### config.mk
export PLATFORM = ihp-sg13g2
export DESIGN_NAME = calc_bcd_alu
export DESIGN_NICKNAME = d
export VERILOG_FILES = /design/src/rtl/calc_pkg.sv /design/src/rtl/calc_bin2bcd.sv /design/src/rtl/calc_bcd_alu.sv
export SDC_FILE = /design/constraint.sdc
export NUM_CORES = 1
export LEC_CHECK = 0
export ABC_AREA = 1
export CORE_ASPECT_RATIO = 1.4
export CORE_MARGIN = 20
export CORE_UTILIZATION = 65
export DETAILED_ROUTE_END_ITERATION = 16
export DONT_BUFFER_PORTS = 1
export PLACE_DENSITY = 0.84
export REMOVE_ABC_BUFFERS = 1
export SLEW_MARGIN = 20
export SYNTH_ARGS = -nofsm -noshare
export SYNTH_HDL_FRONTEND = slang
export SYNTH_HIERARCHICAL = 1
export SYNTH_SLANG_ARGS = --single-unit
### constraint.sdc
create_clock -name clk -period 4 [get_ports clk]
set_input_delay 1 -clock clk [delete_from_list [all_inputs] [get_ports clk]]
set_output_delay 1 -clock clk [all_outputs]
set_load 0.005 [all_outputs]
### src/rtl/calc_pkg.sv
// Shared encodings for the BCD calculator: opcodes, FSM states, digit limit.
package calc_pkg;

    typedef logic [1:0] op_t;

    localparam op_t OP_ADD = 2'b00;
    localparam op_t OP_SUB = 2'b01;
    localparam op_t OP_MUL = 2'b10;
    localparam op_t OP_DIV = 2'b11;

    localparam logic [2:0] S_IDLE  = 3'd0;
    localparam logic [2:0] S_LOAD  = 3'd1;
    localparam logic [2:0] S_TOBIN = 3'd2;
    localparam logic [2:0] S_EXEC  = 3'd3;
    localparam logic [2:0] S_TOBCD = 3'd4;
    localparam logic [2:0] S_DONE  = 3'd5;

    // Largest legal value of a single BCD digit.
    localparam logic [3:0] BCD_MAX = 4'd9;

endpackage

### src/rtl/calc_bin2bcd.sv
// Sequential double-dabble converter: WIDTH binary bits in, NDIG BCD digits out,
// one bit per cycle, MSB first. Raising go with the counter at zero loads din
// and performs the first shift in the same cycle, so a full conversion takes
// exactly WIDTH cycles. done is high during the final shift.
module calc_bin2bcd #(
    parameter int WIDTH = 16,
    parameter int NDIG  = 4
) (
    input  logic                clk,
    input  logic                rst_n,
    input  logic                go,
    input  logic [WIDTH-1:0]    din,
    output logic [4*NDIG-1:0]   bcd,
    output logic                done
);
    localparam int CW = $clog2(WIDTH + 1);

    logic [WIDTH-1:0]  sreg;
    logic [CW-1:0]     cnt;
    logic [WIDTH-1:0]  src_bin;
    logic [4*NDIG-1:0] src_bcd;
    logic [4*NDIG-1:0] adj;

    // Pick fresh or in-flight operands, then apply the add-3 correction per digit.
    always_comb begin
        src_bin = (cnt == '0) ? din : sreg;
        src_bcd = (cnt == '0) ? '0 : bcd;
        adj     = src_bcd;
        for (int i = 0; i < NDIG; i++) begin
            if (src_bcd[4*i +: 4] >= 4'd5) begin
                adj[4*i +: 4] = src_bcd[4*i +: 4] + 4'd3;
            end
        end
    end

    assign done = (cnt == CW'(1));

    // Shift one binary bit into the BCD register per cycle while a conversion runs.
    // The bit leaving the top digit is zero for in-range values; it is parked in
    // the vacated LSB of the binary register, which is never shifted out again.
    always_ff @(posedge clk or negedge rst_n) begin
        if (!rst_n) begin
            sreg <= '0;
            cnt  <= '0;
            bcd  <= '0;
        end else if (cnt != '0 || go) begin
            bcd  <= {adj[4*NDIG-2:0], src_bin[WIDTH-1]};
            sreg <= {src_bin[WIDTH-2:0], adj[4*NDIG-1]};
            cnt  <= (cnt == '0) ? CW'(WIDTH - 1) : cnt - CW'(1);
        end
    end

endmodule

### src/rtl/calc_bcd_alu.sv
// Multi-cycle decimal calculator. Captures two BCD operands and an opcode,
// converts them to binary (Horner), runs add/sub in one cycle or mul/div one
// bit per cycle, converts back to BCD (double-dabble) and pulses done.
// Handshake: start is honoured only in IDLE with done low; busy is high from
// the cycle after acceptance until done rises; done is a one-cycle pulse and the
// result outputs are valid from that cycle until the next DONE.
module calc_bcd_alu
    import calc_pkg::*;
#(
    parameter int DIGITS = 2
) (
    input  logic                  clk,
    input  logic                  rst_n,
    input  logic                  start,
    input  logic [1:0]            op,
    input  logic [4*DIGITS-1:0]   a_bcd,
    input  logic [4*DIGITS-1:0]   b_bcd,
    output logic                  busy,
    output logic                  done,
    output logic [8*DIGITS-1:0]   res_bcd,
    output logic [4*DIGITS-1:0]   rem_bcd,
    output logic                  neg,
    output logic                  err,
    output logic [2:0]            dbg_state
);
    localparam int BW = 4 * DIGITS;
    localparam int RW = 8 * DIGITS;
    localparam logic [5:0] DIG_LAST = 6'(DIGITS - 1);
    localparam logic [5:0] BIT_LAST = 6'(BW - 1);

    logic [2:0]    state;
    logic [5:0]    cnt;
    op_t           op_q;
    logic [BW-1:0] a_q, b_q;
    logic [BW-1:0] a_bin, b_bin;
    logic [RW-1:0] wres;
    logic [BW-1:0] wrem;
    logic          neg_r, err_r;

    logic          fault;
    logic [5:0]    dig_idx, bit_idx;
    logic [3:0]    a_dig, b_dig;
    logic [BW-1:0] horner_a, horner_b;
    logic [BW-1:0] bit_mask;
    logic          a_bit, b_bit;
    logic [BW:0]   r_shift;
    logic          q_bit;
    logic [BW-1:0] rem_next;
    logic [RW-1:0] mul_term;

    logic          conv_go;
    logic [RW-1:0] rem_din;
    logic [RW-1:0] res_conv;
    logic [BW-1:0] rem_conv;
    logic          res_conv_done, rem_conv_done;

    assign dbg_state = state;

    // Operand validation: any digit above 9, or a zero divisor.
    always_comb begin
        fault = 1'b0;
        for (int i = 0; i < DIGITS; i++) begin
            if (a_q[4*i +: 4] > BCD_MAX || b_q[4*i +: 4] > BCD_MAX) begin
                fault = 1'b1;
            end
        end
        if (op_q == OP_DIV && b_q == '0) begin
            fault = 1'b1;
        end
    end

    // Horner step: select the current digit (MS first) and form acc*10 + digit.
    always_comb begin
        dig_idx = DIG_LAST - cnt;
        a_dig   = 4'd0;
        b_dig   = 4'd0;
        for (int i = 0; i < DIGITS; i++) begin
            if (dig_idx == 6'(i)) begin
                a_dig = a_q[4*i +: 4];
                b_dig = b_q[4*i +: 4];
            end
        end
        horner_a = (a_bin << 3) + (a_bin << 1) + BW'(a_dig);
        horner_b = (b_bin << 3) + (b_bin << 1) + BW'(b_dig);
    end

    // One bit of shift-add multiply and restoring divide, MSB first.
    always_comb begin
        bit_idx  = BIT_LAST - cnt;
        bit_mask = BW'(1) << bit_idx;
        a_bit    = |(a_bin & bit_mask);
        b_bit    = |(b_bin & bit_mask);
        mul_term = b_bit ? {{BW{1'b0}}, a_bin} : '0;
        r_shift  = {wrem, a_bit};
        q_bit    = (r_shift >= {1'b0, b_bin});
        rem_next = q_bit ? (r_shift[BW-1:0] - b_bin) : r_shift[BW-1:0];
    end

    assign conv_go = (state == S_TOBCD);
    assign rem_din = (op_q == OP_DIV) ? {{BW{1'b0}}, wrem} : '0;

    calc_bin2bcd #(
        .WIDTH (RW),
        .NDIG  (2 * DIGITS)
    ) u_res_conv (
        .clk   (clk),
        .rst_n (rst_n),
        .go    (conv_go),
        .din   (wres),
        .bcd   (res_conv),
        .done  (res_conv_done)
    );

    calc_bin2bcd #(
        .WIDTH (RW),
        .NDIG  (DIGITS)
    ) u_rem_conv (
        .clk   (clk),
        .rst_n (rst_n),
        .go    (conv_go),
        .din   (rem_din),
        .bcd   (rem_conv),
        .done  (rem_conv_done)
    );

    // Main FSM with datapath registers and registered outputs.
    always_ff @(posedge clk or negedge rst_n) begin
        if (!rst_n) begin
            state   <= S_IDLE;
            cnt     <= '0;
            op_q    <= OP_ADD;
            a_q     <= '0;
            b_q     <= '0;
            a_bin   <= '0;
            b_bin   <= '0;
            wres    <= '0;
            wrem    <= '0;
            neg_r   <= 1'b0;
            err_r   <= 1'b0;
            busy    <= 1'b0;
            done    <= 1'b0;
            res_bcd <= '0;
            rem_bcd <= '0;
            neg     <= 1'b0;
            err     <= 1'b0;
        end else begin
            done <= 1'b0;
            case (state)
                S_IDLE: begin
                    // The done cycle itself is not an accept opportunity.
                    if (start && !done) begin
                        op_q  <= op;
                        a_q   <= a_bcd;
                        b_q   <= b_bcd;
                        busy  <= 1'b1;
                        neg   <= 1'b0;
                        err   <= 1'b0;
                        state <= S_LOAD;
                    end
                end
                S_LOAD: begin
                    cnt   <= '0;
                    a_bin <= '0;
                    b_bin <= '0;
                    wres  <= '0;
                    wrem  <= '0;
                    neg_r <= 1'b0;
                    err_r <= fault;
                    state <= fault ? S_DONE : S_TOBIN;
                end
                S_TOBIN: begin
                    a_bin <= horner_a;
                    b_bin <= horner_b;
                    if (cnt == DIG_LAST) begin
                        cnt   <= '0;
                        state <= S_EXEC;
                    end else begin
                        cnt <= cnt + 6'd1;
                    end
                end
                S_EXEC: begin
                    case (op_q)
                        OP_ADD: begin
                            wres  <= {{BW{1'b0}}, a_bin} + {{BW{1'b0}}, b_bin};
                            state <= S_TOBCD;
                        end
                        OP_SUB: begin
                            if (a_bin >= b_bin) begin
                                wres  <= {{BW{1'b0}}, a_bin - b_bin};
                                neg_r <= 1'b0;
                            end else begin
                                wres  <= {{BW{1'b0}}, b_bin - a_bin};
                                neg_r <= 1'b1;
                            end
                            state <= S_TOBCD;
                        end
                        OP_MUL: begin
                            wres <= (wres << 1) + mul_term;
                        end
                        default: begin
                            wres <= {wres[RW-2:0], q_bit};
                            wrem <= rem_next;
                        end
                    endcase
                    if (op_q == OP_MUL || op_q == OP_DIV) begin
                        if (cnt == BIT_LAST) begin
                            cnt   <= '0;
                            state <= S_TOBCD;
                        end else begin
                            cnt <= cnt + 6'd1;
                        end
                    end
                end
                S_TOBCD: begin
                    if (res_conv_done && rem_conv_done) begin
                        state <= S_DONE;
                    end
                end
                S_DONE: begin
                    done    <= 1'b1;
                    busy    <= 1'b0;
                    res_bcd <= err_r ? '0 : res_conv;
                    rem_bcd <= err_r ? '0 : rem_conv;
                    neg     <= neg_r;
                    err     <= err_r;
                    state   <= S_IDLE;
                end
                default: state <= S_IDLE;
            endcase
        end
    end

endmodule

== Yosys cells after proc, flatten, opt, wreduce, memory -nomap -nowiden ==
Index checks and enable logic that the tools add are counted.
Cells by class
  $add $sub $neg: 20
  $lt $le $gt $ge: 12
  equal/unequal tests: 19
  shift-type cells: 1
  multiplexer cells: 52
  bitwise operators: 2
  reduce and logical (&&, ||, !) cells: 31
Operators by type and width (number)
  $mux 16: 4
  $mux 8: 7
  $pmux 16 s3: 1
  $pmux 8 s2: 3
  $mux 4: 10
  $pmux 16 s2: 1
  $add 4x2->4 const B: 6
  $ge 4x3->1 const B: 6
  $sub 8x8->8: 3
  $mux 3: 7
  $mux 6: 3
  $pmux 6 s3: 1
  $add 16x8->16: 1
  $add 8x4->8: 2
  $add 8x8->8: 2
  $and 8x8->8: 2
  $gt 4x4->1 const B: 4
  $reduce_or 8->1: 2
  $pmux 3 s5: 1
  $eq 6x1->1 const B: 2
  $eq 5x1->1 const B: 2
  $logic_not 5->1: 2
  $mux 5: 2
  $ne 2x2->1 const B: 5
  31 further kinds: 58
Word-level totals
  register bits after elaboration: 163
  input port bits: 21
  output and inout port bits: 31
  word-level logic and storage cells: 160

== Depth between registers and ports, before layout ==
  word-level depth: 8
  gate-level depth with buffers: 25
  depth with buffers taken out: 24

== Modules after synthesis ==
The synthesis kept the hierarchy.
Modules (own cells, without submodules)
  calc_bcd_alu: instances 1, cells each 907, area an instance 11506.1 sq um, seq. area each 4751.9 sq um
  calc_bin2bcd (u_res_conv): instances 1, cells each 230, area an instance 3581.6 sq um, seq. area each 1812.6 sq um
  calc_bin2bcd (u_rem_conv): instances 1, cells each 173, area an instance 2621.8 sq um, seq. area each 1420.7 sq um

== Worst setup path before layout ==
No wires, ideal clock.
  path type: reg2reg
  start: register cnt[3] (netlist name)
  end: register wres[14]
  setup time: 130 ps
  arrival time: 1954 ps
  required time: 3870 ps
  setup slack: 1916 ps
  stages on the path, launching flop included: 21
  path through: dfrbpq_1 -> nand3_1 -> nand2_2 -> nand3_1 -> nor3_1 -> nor2_1 -> nand2_2 -> nand3_1 -> o21ai_1 -> nand2_2 -> nand2_2 -> nand2_2 -> nand2_2 -> nand3_1 -> nand2_2 -> nand4_1 -> nor3_2 -> inv_1 -> nand2_1 -> nand3_1 -> o21ai_1
RTL lines
  end signal: assignment: RTL line calc_bcd_alu.sv:184  | wres <= {{BW{1'b0}}, a_bin} + {{BW{1'b0}}, b_bin};
  end signal: assignment: RTL line calc_bcd_alu.sv:189  | wres <= {{BW{1'b0}}, a_bin - b_bin};
  end signal: assignment: RTL line calc_bcd_alu.sv:192  | wres <= {{BW{1'b0}}, b_bin - a_bin};
  end: declaration: RTL line calc_bcd_alu.sv:36  | logic [RW-1:0] wres;

==> impl_metrics.json <==
{
  "die_h_um": 235,
  "synthSimpleGateAreaFrac_pct": 29.6,
  "p_leak_nw": 573,
  "vias": 8924,
  "cts_buffers": 49,
  "critPathLaunchType": "flop",
  "critPathTopFamily": "simple AND/OR/NAND/NOR gates",
  "setup.worst_path.class": "flop to flop",
  "first_iter_violations": 677,
  "fmax_ghz": 0.381,
  "area_delta_synth_final_pct": 7.92,
  "synth_comb_area_leader": "simple AND/OR/NAND/NOR gates",
  "synth_xor_area_share_pct": 3.52,
  "relSlewSlack_pct": 74.2,
  "slowest_delay_ps": 230,
  "mostFrequentLayoutCell": "nand2_1",
  "synth-compound-area-share_pct": 11.7,
  "final-setup-viol-count": 0,
  "worstSkewPairLatency_ps": 370,
  "gp_routability_congestion": 0.509,
  "portBuffers": 0,
  "muxShareOfSynthArea_pct": 1.13,
  "tightest_slew_ps": 646,
  "cp-end-kind": "flop",
  "rsz0062_at_grt": "false",
  "reg2reg_slack_ps": 1380,
  "critPathBufInv": 0,
  "crit_path_top_delay_cell": "dfrbpq_1",
  "die-area_um2": 42200,
  "ys_seq_elements": 163,
  "h-tree-depth": 5,
  "cp_num_cells": 20,
  "fp.dieW_um": 180,
  "drv_cap": 0,
  "critPathMaxFanout": 7,
  "tritoncts": "built",
  "timing.critical_path.from": "cnt[3]",
  "layout.nets": 1396,
  "crit_chain": "nand3_1, nand2_2, nand3_1, nor3_1, nor2_1, nand2_2, nand3_1, o21ai_1, nand2_2, nand2_2, nand2_2, nand2_2, nand3_1, nand2_2, nand4_1, nor3_2, nand2_2, nand2_1, nand3_1, nand2_1",
  "tapCellCount": 0,
  "violations": "max-fanout violations",
  "crit_required_ps": 4240,
  "syn_avg_cell_area_um2": 13.5,
  "ys_seq_area_share_pct": 45.1,
  "route.metal3.wl_mm": 11.9,
  "crit_end": "wres[15]",
  "ir_drop_uv": 5920,
  "wl_per_cell_um": 23.8,
  "first_pass_iters": 5,
  "clkTransAtPathRegs_ps": 30,
  "hold_buffers": 0,
  "dp_hpwl_mm": 24.1,
  "wl_mm": 32.7,
  "hold_path_startpoint": "u_rem_conv/cnt[4]",
  "synth_area_um2": 17700,
  "antenna_found_initial": 0,
  "final_cell_mix": "nand2_1 (268), inv_1 (177), dfrbpq_1 (163)",
  "maxSlewViolCount": 0,
  "track_usage_pct": 10.5,
  "synth_cells": 1310,
  "dp_slack_ps": 1450,
  "powerDensity_nw_per_um2": 380,
  "cp.arrival_ps": 2870,
  "start_util_pct": 67.3,
  "cts_root_buf": "buf_8",
  "clkSinkCount": 163,
  "ys_top_cells_by_area": "dfrbpq_1 (45%), nand2_1 (11%), nand3_1 (7.4%)",
  "cpMostUsedCell": "nand2_2",
  "worst_slack_ps": 1380,
  "hold_violations": 0,
  "clock_path_buffers": 3,
  "synth.distinct_cells": 34,
  "metal4_length_mm": 2.95,
  "grt_pass1_wl_mm": 52.5,
  "outcome": "finished, violations left",
  "final_antenna_net_count": 0,
  "finalCritPeriodShare_pct": 65.6,
  "fin_crit_ps": 2620,
  "drive_gt1_share_pct": 6.10,
  "worstReg2RegStart": "cnt[3]",
  "clock_skew_ps": 7.26,
  "std_cell_rows": 50,
  "grt-ovfl-total": 0,
  "metal2_length_mm": 17.8,
  "post-synth-top-area-fraction_pct": 45.1,
  "ctsResizeCount": 0,
  "r2r_cells": 20,
  "fanout_violations": 1,
  "synth_top_cell_by_area": "dfrbpq_1",
  "antennaDiodeCount": 0,
  "r2r_end": "wres[15]",
  "io_pins": 52,
  "yosysWarnings": 5,
  "core-area_um2": 26300,
  "synth_ff_type": "dfrbpq_1",
  "hold_class": "flop to flop",
  "grt_max_degree": 164,
  "tns_ps": 0,
  "cts_setup_buffers": 0,
  "first_global_vias": 8257,
  "drc": 0,
  "viasPerCell": 6.49
}
where the power goes:
part / internal (mW) / total, mW / switching, mW
clock network: 1.19 / 1.72 / 0.536
logic: 0.831 / 2.35 / 1.52
registers: 2.94 / 3.20 / 0.256
synthesized netlist by cell type (18+ instances only):
| cell type | instances |
|---|---|
| nand2_1 | 268 |
| inv_1 | 174 |
| dfrbpq_1 | 163 |
| nand3_1 | 144 |
| o21ai_1 | 126 |
| nor2_1 | 120 |
| a21oi_1 | 61 |
| buf_1 | 37 |
| xnor2_1 | 25 |
| a22oi_1 | 21 |
| nand2_2 | 18 |
| nand2b_1 | 18 |
| nand4_1 | 18 |
| nor3_1 | 18 |
| xor2_1 | 18 |
area by class of cell:
cell class	instances	area [µm²]
fill	1170	7200
clock buffer	49	1500
tie	8	58.1
timing repair buffer	59	428
sequential	163	7990
clock inverter	3	16.3
inverter	179	987
multi-input combinational	915	8130
registers in the layout, summed over array words and instances (netlist names), 8 cells and up:
register / flops
a_bin: 8
a_q: 8
b_bin: 8
b_q: 8
rem_bcd: 8
res_bcd: 16
u_rem_conv/bcd: 8
u_rem_conv/sreg: 16
u_res_conv/bcd: 16
u_res_conv/sreg: 16
wrem: 8
wres: 16
logic make-up (layout without fill, tap and decap cells):
logic type / count (synthesis) / in the layout
buffers and inverters: 231 / 290
multiplexers: 11 / 11
XOR/XNOR: 43 / 43
other: 1 / 8
flip-flops: 163 / 163
AO/OA/AOI/OAI: 219 / 219
AND/OR/NAND/NOR: 642 / 642
how the worst min path moves through the flow:
stage / end / depth (start not counted) / slack, ps
after floorplan: u_rem_conv/cnt[4] / 1 / 260
after global placement: u_rem_conv/cnt[4] / 1 / 270
after detailed placement: u_rem_conv/cnt[4] / 1 / 270
after CTS: u_rem_conv/cnt[4] / 1 / 270
after global routing: u_rem_conv/cnt[4] / 1 / 280
final: u_rem_conv/cnt[4] / 1 / 270
through the flow:
stage	std cells	cell area (µm²)	utilization (%)	power [mW]	hold slack, ps
6_report	1376	19100	72.6	7.27	273
5_1_grt	1376	19100	72.6	7.70	282
4_1_cts	1376	19100	72.6	7.25	275
3_5_place_dp	1324	17600	66.9	5.51	267
3_3_place_gp	1324	17600	66.9	5.44	266
2_1_floorplan	1265	17200	-	4.86	256
metal layers:
layer	track usage [%]	up-vias	part of all wire (%)
Metal5	0	-	0.095
Metal4	0.835	4	9.0
Metal2	29.8	3986	54
Metal3	13.3	434	36
Metal1	-	4500	-
Power figures use the tool's default switching activity.
